### config.mk
export PLATFORM = asap7
export DESIGN_NAME = fwd_hazard_unit
export DESIGN_NICKNAME = d
export VERILOG_FILES = /design/src/rtl/fwd_hazard_unit.sv
export SDC_FILE = /design/constraint.sdc
export NUM_CORES = 1
export LEC_CHECK = 0
export CORE_UTILIZATION = 45
export CORNER = TC
export DETAILED_ROUTE_END_ITERATION = 8
export DONT_BUFFER_PORTS = 1
export PLACE_DENSITY = 0.73
export RECOVER_POWER = 100
export SLEW_MARGIN = 15
export SYNTH_ARGS = -nofsm -noshare
export SYNTH_HDL_FRONTEND = slang
export SYNTH_SLANG_ARGS = --single-unit
### constraint.sdc
# times in ps, capacitances in fF
create_clock -name clk -period 360 [get_ports clk]
set_input_delay 18 -clock clk [delete_from_list [all_inputs] [get_ports clk]]
set_output_delay 18 -clock clk [all_outputs]
set_load 0.5 [all_outputs]
### src/rtl/fwd_hazard_unit.sv
// Forwarding and load-use hazard unit: tracks in-flight destinations after ID,
// registers EX operand forwarding selects, stalls on load-use and counts stalls.
module fwd_hazard_unit #(
   parameter int REG_W = 5,
   parameter int DEPTH = 3,
   parameter int CNT_W = 16,
   localparam int SEL_W = $clog2(DEPTH + 1)
) (
   input  logic             clk,
   input  logic             reset,
   input  logic             id_valid,
   input  logic [REG_W-1:0] id_rs,
   input  logic [REG_W-1:0] id_rt,
   input  logic             id_use_rt,
   input  logic [REG_W-1:0] id_rd,
   input  logic             id_regwrite,
   input  logic             id_memread,
   input  logic             flush,
   output logic             stall,
   output logic [SEL_W-1:0] fwd_a,
   output logic [SEL_W-1:0] fwd_b,
   output logic [CNT_W-1:0] stall_cnt
);

   logic [DEPTH-1:0] ent_valid;
   logic [DEPTH-1:0] ent_regwrite;
   logic [DEPTH-1:0] ent_memread;
   logic [REG_W-1:0] ent_rd [DEPTH];
   logic [DEPTH-1:0] live;
   logic [SEL_W-1:0] sel_a;
   logic [SEL_W-1:0] sel_b;
   logic             issue;

   function automatic logic [CNT_W-1:0] sat_inc(input logic [CNT_W-1:0] v);
      return (v == {CNT_W{1'b1}}) ? v : v + 1'b1;
   endfunction

   always_comb begin
      for (int k = 0; k < DEPTH; k++)
         live[k] = ent_valid[k] & ent_regwrite[k] & (ent_rd[k] != '0);
   end

   // A load in EX cannot supply its data yet, so a matching consumer must wait.
   assign stall = id_valid & ~flush & live[0] & ent_memread[0] &
                  ((ent_rd[0] == id_rs) | (id_use_rt & (ent_rd[0] == id_rt)));

   assign issue = id_valid & ~flush & ~stall;

   // Scan oldest to youngest so the youngest matching producer wins.
   always_comb begin
      sel_a = '0;
      sel_b = '0;
      for (int k = DEPTH - 2; k >= 0; k--) begin
         if (live[k] && ent_rd[k] == id_rs) sel_a = SEL_W'(k + 1);
         if (live[k] && ent_rd[k] == id_rt) sel_b = SEL_W'(k + 1);
      end
      if (!id_use_rt) sel_b = '0;
   end

   always_ff @(posedge clk) begin
      if (reset) begin
         ent_valid <= '0;
         fwd_a     <= '0;
         fwd_b     <= '0;
         stall_cnt <= '0;
      end else begin
         for (int k = 1; k < DEPTH; k++) ent_valid[k] <= ent_valid[k-1];
         ent_valid[0] <= issue;
         fwd_a        <= issue ? sel_a : '0;
         fwd_b        <= issue ? sel_b : '0;
         if (stall) stall_cnt <= sat_inc(stall_cnt);
      end
   end

   // Payload fields need no reset; an invalid entry is never live.
   always_ff @(posedge clk) begin
      for (int k = 1; k < DEPTH; k++) begin
         ent_rd[k]       <= ent_rd[k-1];
         ent_regwrite[k] <= ent_regwrite[k-1];
         ent_memread[k]  <= ent_memread[k-1];
      end
      ent_rd[0]       <= id_rd;
      ent_regwrite[0] <= id_regwrite;
      ent_memread[0]  <= id_memread;
   end

endmodule
==> results of run 1 <==
-- placed cells by master (no fill, tap or decap), types with 3 or more instances in the layout --
| cell type | n |
|---|---|
| AND3x1 | 6 |
| AND4x1 | 9 |
| AND5x1 | 11 |
| AO21x1 | 4 |
| AOI21x1 | 3 |
| BUFx2 | 53 |
| BUFx3 | 10 |
| DFFHQNx1 | 35 |
| INVx1 | 33 |
| NAND2x1 | 3 |
| NOR2x1 | 6 |
| NOR3x1 | 5 |
| OA21x2 | 11 |
| OA31x2 | 11 |
| OR2x2 | 6 |
| OR3x1 | 8 |
| OR4x1 | 6 |
| OR5x1 | 4 |
| XOR2x2 | 20 |
-- routing by layer --
metal	vias to the layer above	routed length [um]	track usage [%]
M7	-	0	0
M6	0	0	0
M5	0	29	2.97
M4	31	53	3.52
M3	92	256	13.4
M2	1001	197	13.9
M1	791	-	-
-- cells by family (layout without fill, tap and decap cells) --
group | count (synthesis) | count (layout)
AOI/OAI and AO/OA | 32 | 32
xor gates and xnor gates | 20 | 20
buffers and inverters | 43 | 99
DFF | 35 | 35
and+or+nand+nor | 65 | 65
-- final cells by class --
cell class                      count  area [um^2]
Fill cell                         282         25.4
Multi-Input combinational cell    117         14.7
Sequential cell                    35         10.2
Timing Repair Buffer               58         4.37
Tap cell                           56         1.63
Inverter                           33         1.44
Clock buffer                        5        0.365
Clock inverter                      3        0.292
-- through the flow --
step	area (um^2)	hold slack, ps	setup WS, ps
after floorplan	27.2	7.39	56.2
after global placement	28.3	7.44	43.0
after detailed placement	28.3	7.44	40.2
after CTS	31.9	0.375	0.392
after global routing	33.0	3.52	8.17
final	33.0	5.28	22.4
-- synth_stat cells, drive strengths merged --
cell type / n
NAND2: 3
BUF: 10
AO31: 1
OR2: 6
AND2: 1
OR4: 6
INV: 33
DFFHQN: 35
NOR2: 6
AOI21: 3
AND3: 6
AND5: 11
OA31: 11
XOR2: 20
OA21: 11
AND4: 9
OR3: 8
OA211: 1
AOI211: 1
OR5: 4
NOR3: 5
AO21: 4
-- power by group --
| group | internal (uW) | total, uW | switching [uW] |
|---|---|---|---|
| clock network | 19.2 | 64.9 | 45.7 |
| registers | 114 | 117 | 2.57 |
| logic | 16.9 | 25.8 | 8.86 |
-- repair_timing --
action,in CTS,in global routing
endpoints found under the hold margin,16,2
setup endpoints to repair,0,1
setup buffers,0,10
hold buffers,41,3
-- state kept, by name, indices dropped and copies added (netlist names) --
name / count
ent_valid: 2
fwd_a: 2
ent_rd: 10
ent_memread: 1
fwd_b: 2
stall_cnt: 16
ent_regwrite: 2
-- worst max-delay path by stage --
stage                      start       endpoint  slack, ps  cells past startpoint
global route        ent_rd[0][1]          stall          8                      5
finish              ent_rd[0][1]          stall         22                      5
floorplan           ent_rd[0][1]  stall_cnt[15]         56                      6
detailed placement  stall_cnt[3]   stall_cnt[9]         40                      5
global placement    ent_rd[0][3]       fwd_b[0]         43                      5
CTS                 ent_rd[0][1]          stall        0.4                      5
-- worst min-delay path, stage by stage --
cell and delay, ps:
BUFx2 13, BUFx2 20, AOI21x1 9, BUFx2 18
==> impl_metrics.yaml, run 1 <==
routing:
  post-route-drc-count: 0
  post_drt_wl_per_cell_um: 1.75
  dr_total_vias: 1915
  detailedRoute.firstPassIterationCount: 3
  drt-vias-per-instance: 6.24
  detail-route-antenna-nets: 0
  postRouteWirelength_um: 536
  drt_iter0_drc: 17
worst_setup_path:
  wp_buf_inv: 1
  timing.setup.critical_path_class: "reg -> out"
  start_kind: "flop"
  worst-endpoint-required_ps: 342
  timing.critical_path.slowest_cell_delay_ps: 74
  critPathSlowestCell: "DFFHQNx1"
  critical_path.max_fanout: 11
  r2r-start: "ent_rd[0][1]"
  worst_path_dominant_cell_family: "flip-flops"
  crit_path_cell_trace: "XOR2x2, AND5x1, AOI21x1, BUFx2, NOR2x1"
  regToRegSetupSlack_ps: 23
  worstSetupEndpointType: "output pin"
  r2r_end: "stall_cnt[14]"
  worst-endpoint-arrival_ps: 320
  r2r_cells: 6
timing:
  final-max-slew-violation-count: 0
  setup_tns_ps: 0
  rsz0062_at_grt: "false"
  fin_skew_ps: 5.72
  finalCriticalPeriod_ps: 338
  report.final.setup_viol: 0
  slew_headroom_pct: 64.8
  final.period_utilization_pct: 93.8
  timing_worst_slew_pin_value_ps: 113
  max_clock_freq_mhz: 2960
  hold_viol_final: 0
clock_network:
  clock-root-buffer: "BUFx2"
  worst_skew_pair.late_latency_ps: 55
  gates_resized_cts_repair: 0
  clock_tree_from_tritoncts: "built"
  h-tree-depth: 2
  cts_buffer_depth: 2
  clkTransAtPathRegs_ps: 40
  cts_bufs_inserted: 5
  tritoncts_num_sinks: 35
layout:
  stdcell_count: 307
  finish.net_count: 272
  post_route_cells_drive_above_1_share_pct: 46.6
  post-route-util_pct: 56.5
  antenna-diode-count: 0
  areaGrowthSynthToFinish_pct: 21.3
logic_synthesis:
  synth_fp_nets: 217
  synth_cell_types: 23
  synth-simple-area-share_pct: 24.7
  yosysSeqAreaShare_pct: 37.5
  post_synth_main_area_contributors: "DFFHQNx1 (38%), XOR2x2 (12%), OA31x2 (8.8%)"
  yosysWarningCount: 1
  synth_area_leader_cell: "DFFHQNx1"
  synth.ff_latch_count: 35
  synth-compound-area-share_pct: 17.5
  synthesis.instances: 195
  synth_top_area_share_pct: 37.5
  main_combinational_cell_family_by_area_after_synthesis: "simple AND/OR/NAND/NOR gates"
  yosys.area_share.xor_xnor_pct: 11.8
  adder_cell_fraction_of_synth_area_pct: 0
  mean_syn_cell_area_um2: 0.139
  synth_area_um2: 27.2
global_routing:
  grt_overflow: 0
  pin_count_of_the_biggest_net_entering_global_routing: 19
  grt.total_usage_pct: 6.90
  vias_in_the_first_global_route: 1854
  grt_pass1_wl_um: 839
floorplan:
  standard_cell_row_count: 28
  fp.dieArea_um2: 95.5
  die_h_um: 9.77
  core_area_um2: 58.4
  initial_utilization_pct: 46.6
  dieWidth_um: 9.77
  top_level_ports: 43
worst_hold_path:
  min_from: "reset"
  timing.hold.worst.class: "in -> reg"
  worst_hold_path.endpoint: "stall_cnt[15]"
  min_delay_path_depth: 4
pwr:
  power_density_mw_per_mm2: 6300
  p_total_uw: 208
  leakage_uw: 0.0276
  worst_ir_drop_vdd_uv: 1730
placement:
  globalplace.congestion: 0.521
  dp.cells: 245
  numPortBuffers: 0
  hpwl_after_dpl_um: 367
run:
  max_cap_viol_count: 0
status:
  run_status: "finished, final reports clean"
Note: power is estimated with default switching activity, not from simulation.
==> run 2: changes to the inputs <==
--- a/config.mk
+++ b/config.mk
@@ -9,8 +9,9 @@
 export CORNER = TC
 export DETAILED_ROUTE_END_ITERATION = 8
 export DONT_BUFFER_PORTS = 1
+export GPL_ROUTABILITY_DRIVEN = 0
 export PLACE_DENSITY = 0.73
-export RECOVER_POWER = 100
+export RECOVER_POWER = 25
 export SLEW_MARGIN = 15
 export SYNTH_ARGS = -nofsm -noshare
 export SYNTH_HDL_FRONTEND = slang
==> run 2 against run 1 <==
Effect of this change:
- clock skew unchanged
- wire length unchanged
- flip-flop and latch count unchanged
- first-iteration DRC count unchanged
- combinational power about the same
==> impl_metrics.yaml, run 2 (synthesis results as in run 1) <==
worst_setup_path:
  worstSetupEndpointType: "flop"
  r2r_cells: 6
  r2r-start: "ent_rd[0][1]"
  timing.setup.critical_path_class: "reg -> reg"
  r2r_end: "stall_cnt[14]"
  worst-endpoint-arrival_ps: 390
  worst-endpoint-required_ps: 412
  regToRegSetupSlack_ps: 22
  critPathSlowestCell: "DFFHQNx1"
  crit_path_cell_trace: "XOR2x2, AND5x1, AOI21x1, BUFx3, OR5x1, OA211x2"
  start_kind: "flop"
  timing.critical_path.slowest_cell_delay_ps: 74
  critical_path.max_fanout: 11
layout:
  post-route-util_pct: 56.6
  largest_register_ffs: 16
  final_cell_mix: "BUFx2 (49), DFFHQNx1 (35), INVx1 (33)"
  final_common_cell: "BUFx2"
  areaGrowthSynthToFinish_pct: 21.5
  largest-register: "stall_cnt"
  top_regs: "stall_cnt: 16 flops, ent_rd: 10 flops"
  post_route_cells_drive_above_1_share_pct: 46.6
  antenna-diode-count: 0
  finish.net_count: 272
pwr:
  netSwitchingFraction_pct: 27.5
  p_sw_uw: 57.1
  comb_power_share_pct: 12.4
  cell_internal_pwr_uw: 151
  worst_ir_drop_vdd_uv: 1730
  leakage_uw: 0.0279
  power_density_mw_per_mm2: 6290
  clock_power_share_pct: 31.2
  portion_of_total_power_attributed_to_sequential_cells_pct: 56.3
routing:
  m3_wirelength_um: 256
  detail-route-antenna-nets: 0
  route.m4.wl_um: 53
  dr_total_vias: 1915
  post-route-drc-count: 0
  drt-vias-per-instance: 6.24
  detailed_routing_wirelength_on_m2_um: 197
  drt_iter0_drc: 17
  postRouteWirelength_um: 536
  detailedRoute.firstPassIterationCount: 3
  post_drt_wl_per_cell_um: 1.75
timing:
  timing_worst_slew_pin_value_ps: 113
  rsz0062_at_grt: "false"
  final.period_utilization_pct: 93.8
  slew_headroom_pct: 64.8
  final-max-slew-violation-count: 0
  max_clock_freq_mhz: 2960
  setup_tns_ps: 0
  hold_viol_final: 0
  finalCriticalPeriod_ps: 338
  hold_slack_ps: 5.29
  fin_skew_ps: 5.72
  report.final.setup_viol: 0
clock_network:
  clock_tree_from_tritoncts: "built"
  cts_buffer_depth: 2
  h-tree-depth: 2
  cts_bufs_inserted: 5
  tritoncts_num_sinks: 35
  worst_skew_pair.late_latency_ps: 55
  clkTransAtPathRegs_ps: 40
  clock-root-buffer: "BUFx2"
floorplan:
  standard_cell_row_count: 28
  fp.dieArea_um2: 95.5
  die_h_um: 9.77
  top_level_ports: 43
  core_area_um2: 58.4
  dieWidth_um: 9.77
  initial_utilization_pct: 46.6
global_routing:
  vias_in_the_first_global_route: 1854
  pin_count_of_the_biggest_net_entering_global_routing: 19
  grt_pass1_wl_um: 839
  grt.total_usage_pct: 6.90
  grt_overflow: 0
worst_hold_path:
  min_delay_path_depth: 4
  timing.hold.worst.class: "in -> reg"
  worst_hold_path.endpoint: "stall_cnt[15]"
  min_from: "reset"
status:
  run_status: "finished, final reports clean"
placement:
  hpwl_after_dpl_um: 367
  numPortBuffers: 0
run:
  max_cap_viol_count: 0
==> run 2: worst max path at each step <==
stage	start	endpoint	slack, ps	depth (start not counted)
2_1_floorplan	ent_rd[0][1]	stall_cnt[15]	56	6
3_3_place_gp	ent_rd[0][3]	fwd_b[0]	43	5
3_5_place_dp	stall_cnt[3]	stall_cnt[9]	40	5
4_1_cts	ent_rd[0][1]	stall	0.4	5
5_1_grt	ent_rd[0][1]	stall_cnt[15]	9	7
6_report	ent_rd[0][1]	stall_cnt[14]	22	6
==> run 2: area by class of cell <==
cell class                 instances  area, um^2
fill                             280        25.3
multi-input combinational        117        14.7
sequential                        35        10.2
timing repair buffer              58        4.43
tap                               56        1.63
inverter                          33        1.44
clock buffer                       5       0.365
clock inverter                     3       0.292
==> run 2: power groups by stage <==
stage               Sequential, uW  Combinational (uW)  Clock (uW)
floorplan                      122                15.3           0
global placement               122                15.5           0
detailed placement             122                15.5           0
CTS                            117                22.7        65.3
global route                   117                26.9        68.6
finish                         117                25.9        64.9
==> run 2: metal layers <==
metal / share of wire (%) / track usage [%] / vias up
M7: 0 / 0 / -
M6: 0 / 0 / 0
M5: 5.4 / 2.97 / 0
M4: 9.9 / 3.52 / 31
M3: 48 / 13.4 / 92
M2: 37 / 13.9 / 1001
M1: - / - / 791
==> run 2: stage by stage <==
stage / setup slack, ps / std cells / cell area, um^2 / power [uW]
3_3_place_gp: 43.0 / 245 / 28.3 / 138
2_1_floorplan: 56.2 / 195 / 27.2 / 137
4_1_cts: 0.392 / 294 / 31.9 / 205
3_5_place_dp: 40.2 / 245 / 28.3 / 138
5_1_grt: 9.33 / 307 / 33.0 / 213
6_report: 22.3 / 307 / 33.0 / 208
==> run 2: worst max-delay path, delay by kind of cell, from the launching register on <==
family,cells,cell delay [ps]
simple gates,2,97
buf+inv,1,39
xor+xnor,1,42
flops,1,74
compound gates,2,79
==> run 2: repair_timing <==
action,4_1_cts,5_1_grt
hold buffers,41,3
setup buffers,0,10
resized for setup,0,0
hold endpoints to repair,16,2
endpoints found under the setup margin,0,1
==> run 3: changes to the inputs <==
--- a/config.mk
+++ b/config.mk
@@ -5,6 +5,7 @@
 export SDC_FILE = /design/constraint.sdc
 export NUM_CORES = 1
 export LEC_CHECK = 0
+export CORE_ASPECT_RATIO = 1.25
 export CORE_UTILIZATION = 45
 export CORNER = TC
 export DETAILED_ROUTE_END_ITERATION = 8
==> run 3 against run 2 <==
Effect of this change:
- clock-buffer cell count grew 1
- hold slack got worse by 1.9 ps
- clock power rose by 41%
- power rose by 11%
- combinational power shrank 11%
- final cell count shrank 2.0%
- largest cell class unchanged
- via count is 0.94% lower
- setup slack gained 14 ps
- largest power group unchanged
- design area fell by 1.5%
==> impl_metrics.yaml, run 3 (synthesis results as in run 1) <==
routing:
  drt_iter0_drc: 45
  detailedRoute.firstPassIterationCount: 2
  drt-vias-per-instance: 6.30
  postRouteWirelength_um: 520
  dr_total_vias: 1897
  post_drt_wl_per_cell_um: 1.73
  post-route-drc-count: 0
  detail-route-antenna-nets: 0
timing:
  final.period_utilization_pct: 89.9
  finalCriticalPeriod_ps: 324
  hold_viol_final: 0
  report.final.setup_viol: 0
  max_clock_freq_mhz: 3090
  fin_skew_ps: 6.35
  setup_tns_ps: 0
  hold_slack_ps: 3.43
  final-max-slew-violation-count: 0
  rsz0062_at_grt: "false"
  timing_worst_slew_pin_value_ps: 110
  slew_headroom_pct: 65.7
pwr:
  p_sw_uw: 56.7
  power_density_mw_per_mm2: 7100
  p_total_uw: 231
  netSwitchingFraction_pct: 24.5
  clock_power_share_pct: 39.5
  worst_ir_drop_vdd_uv: 1660
  cell_internal_pwr_uw: 175
  portion_of_total_power_attributed_to_sequential_cells_pct: 50.6
  leakage_uw: 0.0265
  comb_power_share_pct: 10.0
layout:
  antenna-diode-count: 0
  fin_area_um2: 32.6
  largest_register_ffs: 16
  finish.net_count: 260
  areaGrowthSynthToFinish_pct: 19.7
  post_route_cells_drive_above_1_share_pct: 43.9
  post-route-util_pct: 56.3
  final_cell_mix: "BUFx2 (46), DFFHQNx1 (35), INVx1 (33)"
  fillerInstances: 277
  top_regs: "stall_cnt: 16 flops, ent_rd: 10 flops"
  final_common_cell: "BUFx2"
  largest-register: "stall_cnt"
floorplan:
  dieWidth_um: 8.95
  core_area_um2: 57.9
  initial_utilization_pct: 47.0
  top_level_ports: 43
  fp.dieArea_um2: 95.7
  die_h_um: 10.7
  standard_cell_row_count: 31
clock_network:
  cts_buffer_depth: 2
  h-tree-depth: 2
  clock-root-buffer: "BUFx2"
  tritoncts_num_sinks: 35
  cts_bufs_inserted: 5
  clock_tree_from_tritoncts: "built"
  gates_resized_cts_repair: 0
  worst_skew_pair.late_latency_ps: 55
  clkTransAtPathRegs_ps: 41
worst_setup_path:
  worstSetupEndpointType: "flop"
  r2r-start: "ent_rd[0][4]"
  worst-endpoint-required_ps: 404
  timing.setup.critical_path_class: "reg -> reg"
  regToRegSetupSlack_ps: 36
  critical_path.startpoint: "ent_rd[0][4]"
  r2r_end: "stall_cnt[11]"
  start_kind: "flop"
  critical_path.max_fanout: 14
  crit_path_end: "stall_cnt[11]"
  r2r_cells: 5
  worst-endpoint-arrival_ps: 367
worst_hold_path:
  min_from: "id_rs[0]"
  timing.hold.worst.class: "in -> reg"
placement:
  numPortBuffers: 0
  hpwl_after_dpl_um: 368
  postPlaceCellArea_um2: 28.6
global_routing:
  vias_in_the_first_global_route: 1954
  grt_overflow: 0
  grt.total_usage_pct: 7.16
  pin_count_of_the_biggest_net_entering_global_routing: 16
  grt_pass1_wl_um: 874
run:
  max_cap_viol_count: 0
status:
  run_status: "finished, final reports clean"
[run 3: cell count changes in the layout (fill, tap and decap cells not counted), sizes merged]
cell,delta
BUF,-11
INV,-1
[run 3: worst max-delay path, stage by stage (launching register included)]
cell,delay (ps)
DFFHQNx1,74
XOR2x2,42
AND5x1,52
AO21x1,64
AND5x1,54
OA21x2,23
[run 3: final cells by class]
class	instances	area, um^2	area share [%]
Multi-Input combinational cell	117	14.7	45.1
Sequential cell	35	10.2	31.3
Timing Repair Buffer	46	3.43	10.5
Tap cell	62	1.81	5.55
Inverter	33	1.44	4.43
Clock buffer	6	0.802	2.46
Clock inverter	2	0.204	0.627
[run 3: power by group through the flow]
stage	clock, uW	combinational (uW)	sequential [uW]
2_1_floorplan	0	15.3	122
3_3_place_gp	0	15.5	122
3_5_place_dp	0	15.7	122
4_1_cts	91.7	22.6	117
5_1_grt	94.9	24.1	117
6_report	91.3	23.1	117
[run 3: how the worst min path moves through the flow]
| stage | end | slack (ps) | cells past startpoint |
|---|---|---|---|
| detailed placement | ent_rd[0][1] | 7 | 0 |
| CTS | fwd_a[1] | 2 | 3 |
| floorplan | ent_memread[0] | 7 | 0 |
| global route | fwd_a[1] | 0.7 | 3 |
| global placement | ent_regwrite[0] | 7 | 0 |
| finish | fwd_a[1] | 3 | 3 |
[run 3: stage by stage]
step                      worst slack (ps)  cells
after floorplan                       56.2    195
after global placement                44.5    252
after detailed placement              39.9    252
after CTS                             37.6    300
after global routing                  26.1    301
final                                 36.4    301
[run 3: repair_timing]
item / CTS / global route
hold buffers: 40 / 1
setup buffers: 0 / 0
endpoints found under the hold margin: 16 / 1
[run 3: metal layers]
metal | vias up | wire, um | share of wire (%) | track usage, %
M7 | - | 0 | 0 | 0
M6 | 0 | 0 | 0 | 0
M5 | 0 | 27 | 5.2 | 2.45
M4 | 28 | 55 | 11 | 3.56
M3 | 107 | 262 | 50 | 15.4
M2 | 995 | 175 | 34 | 13.4
M1 | 767 | - | - | -
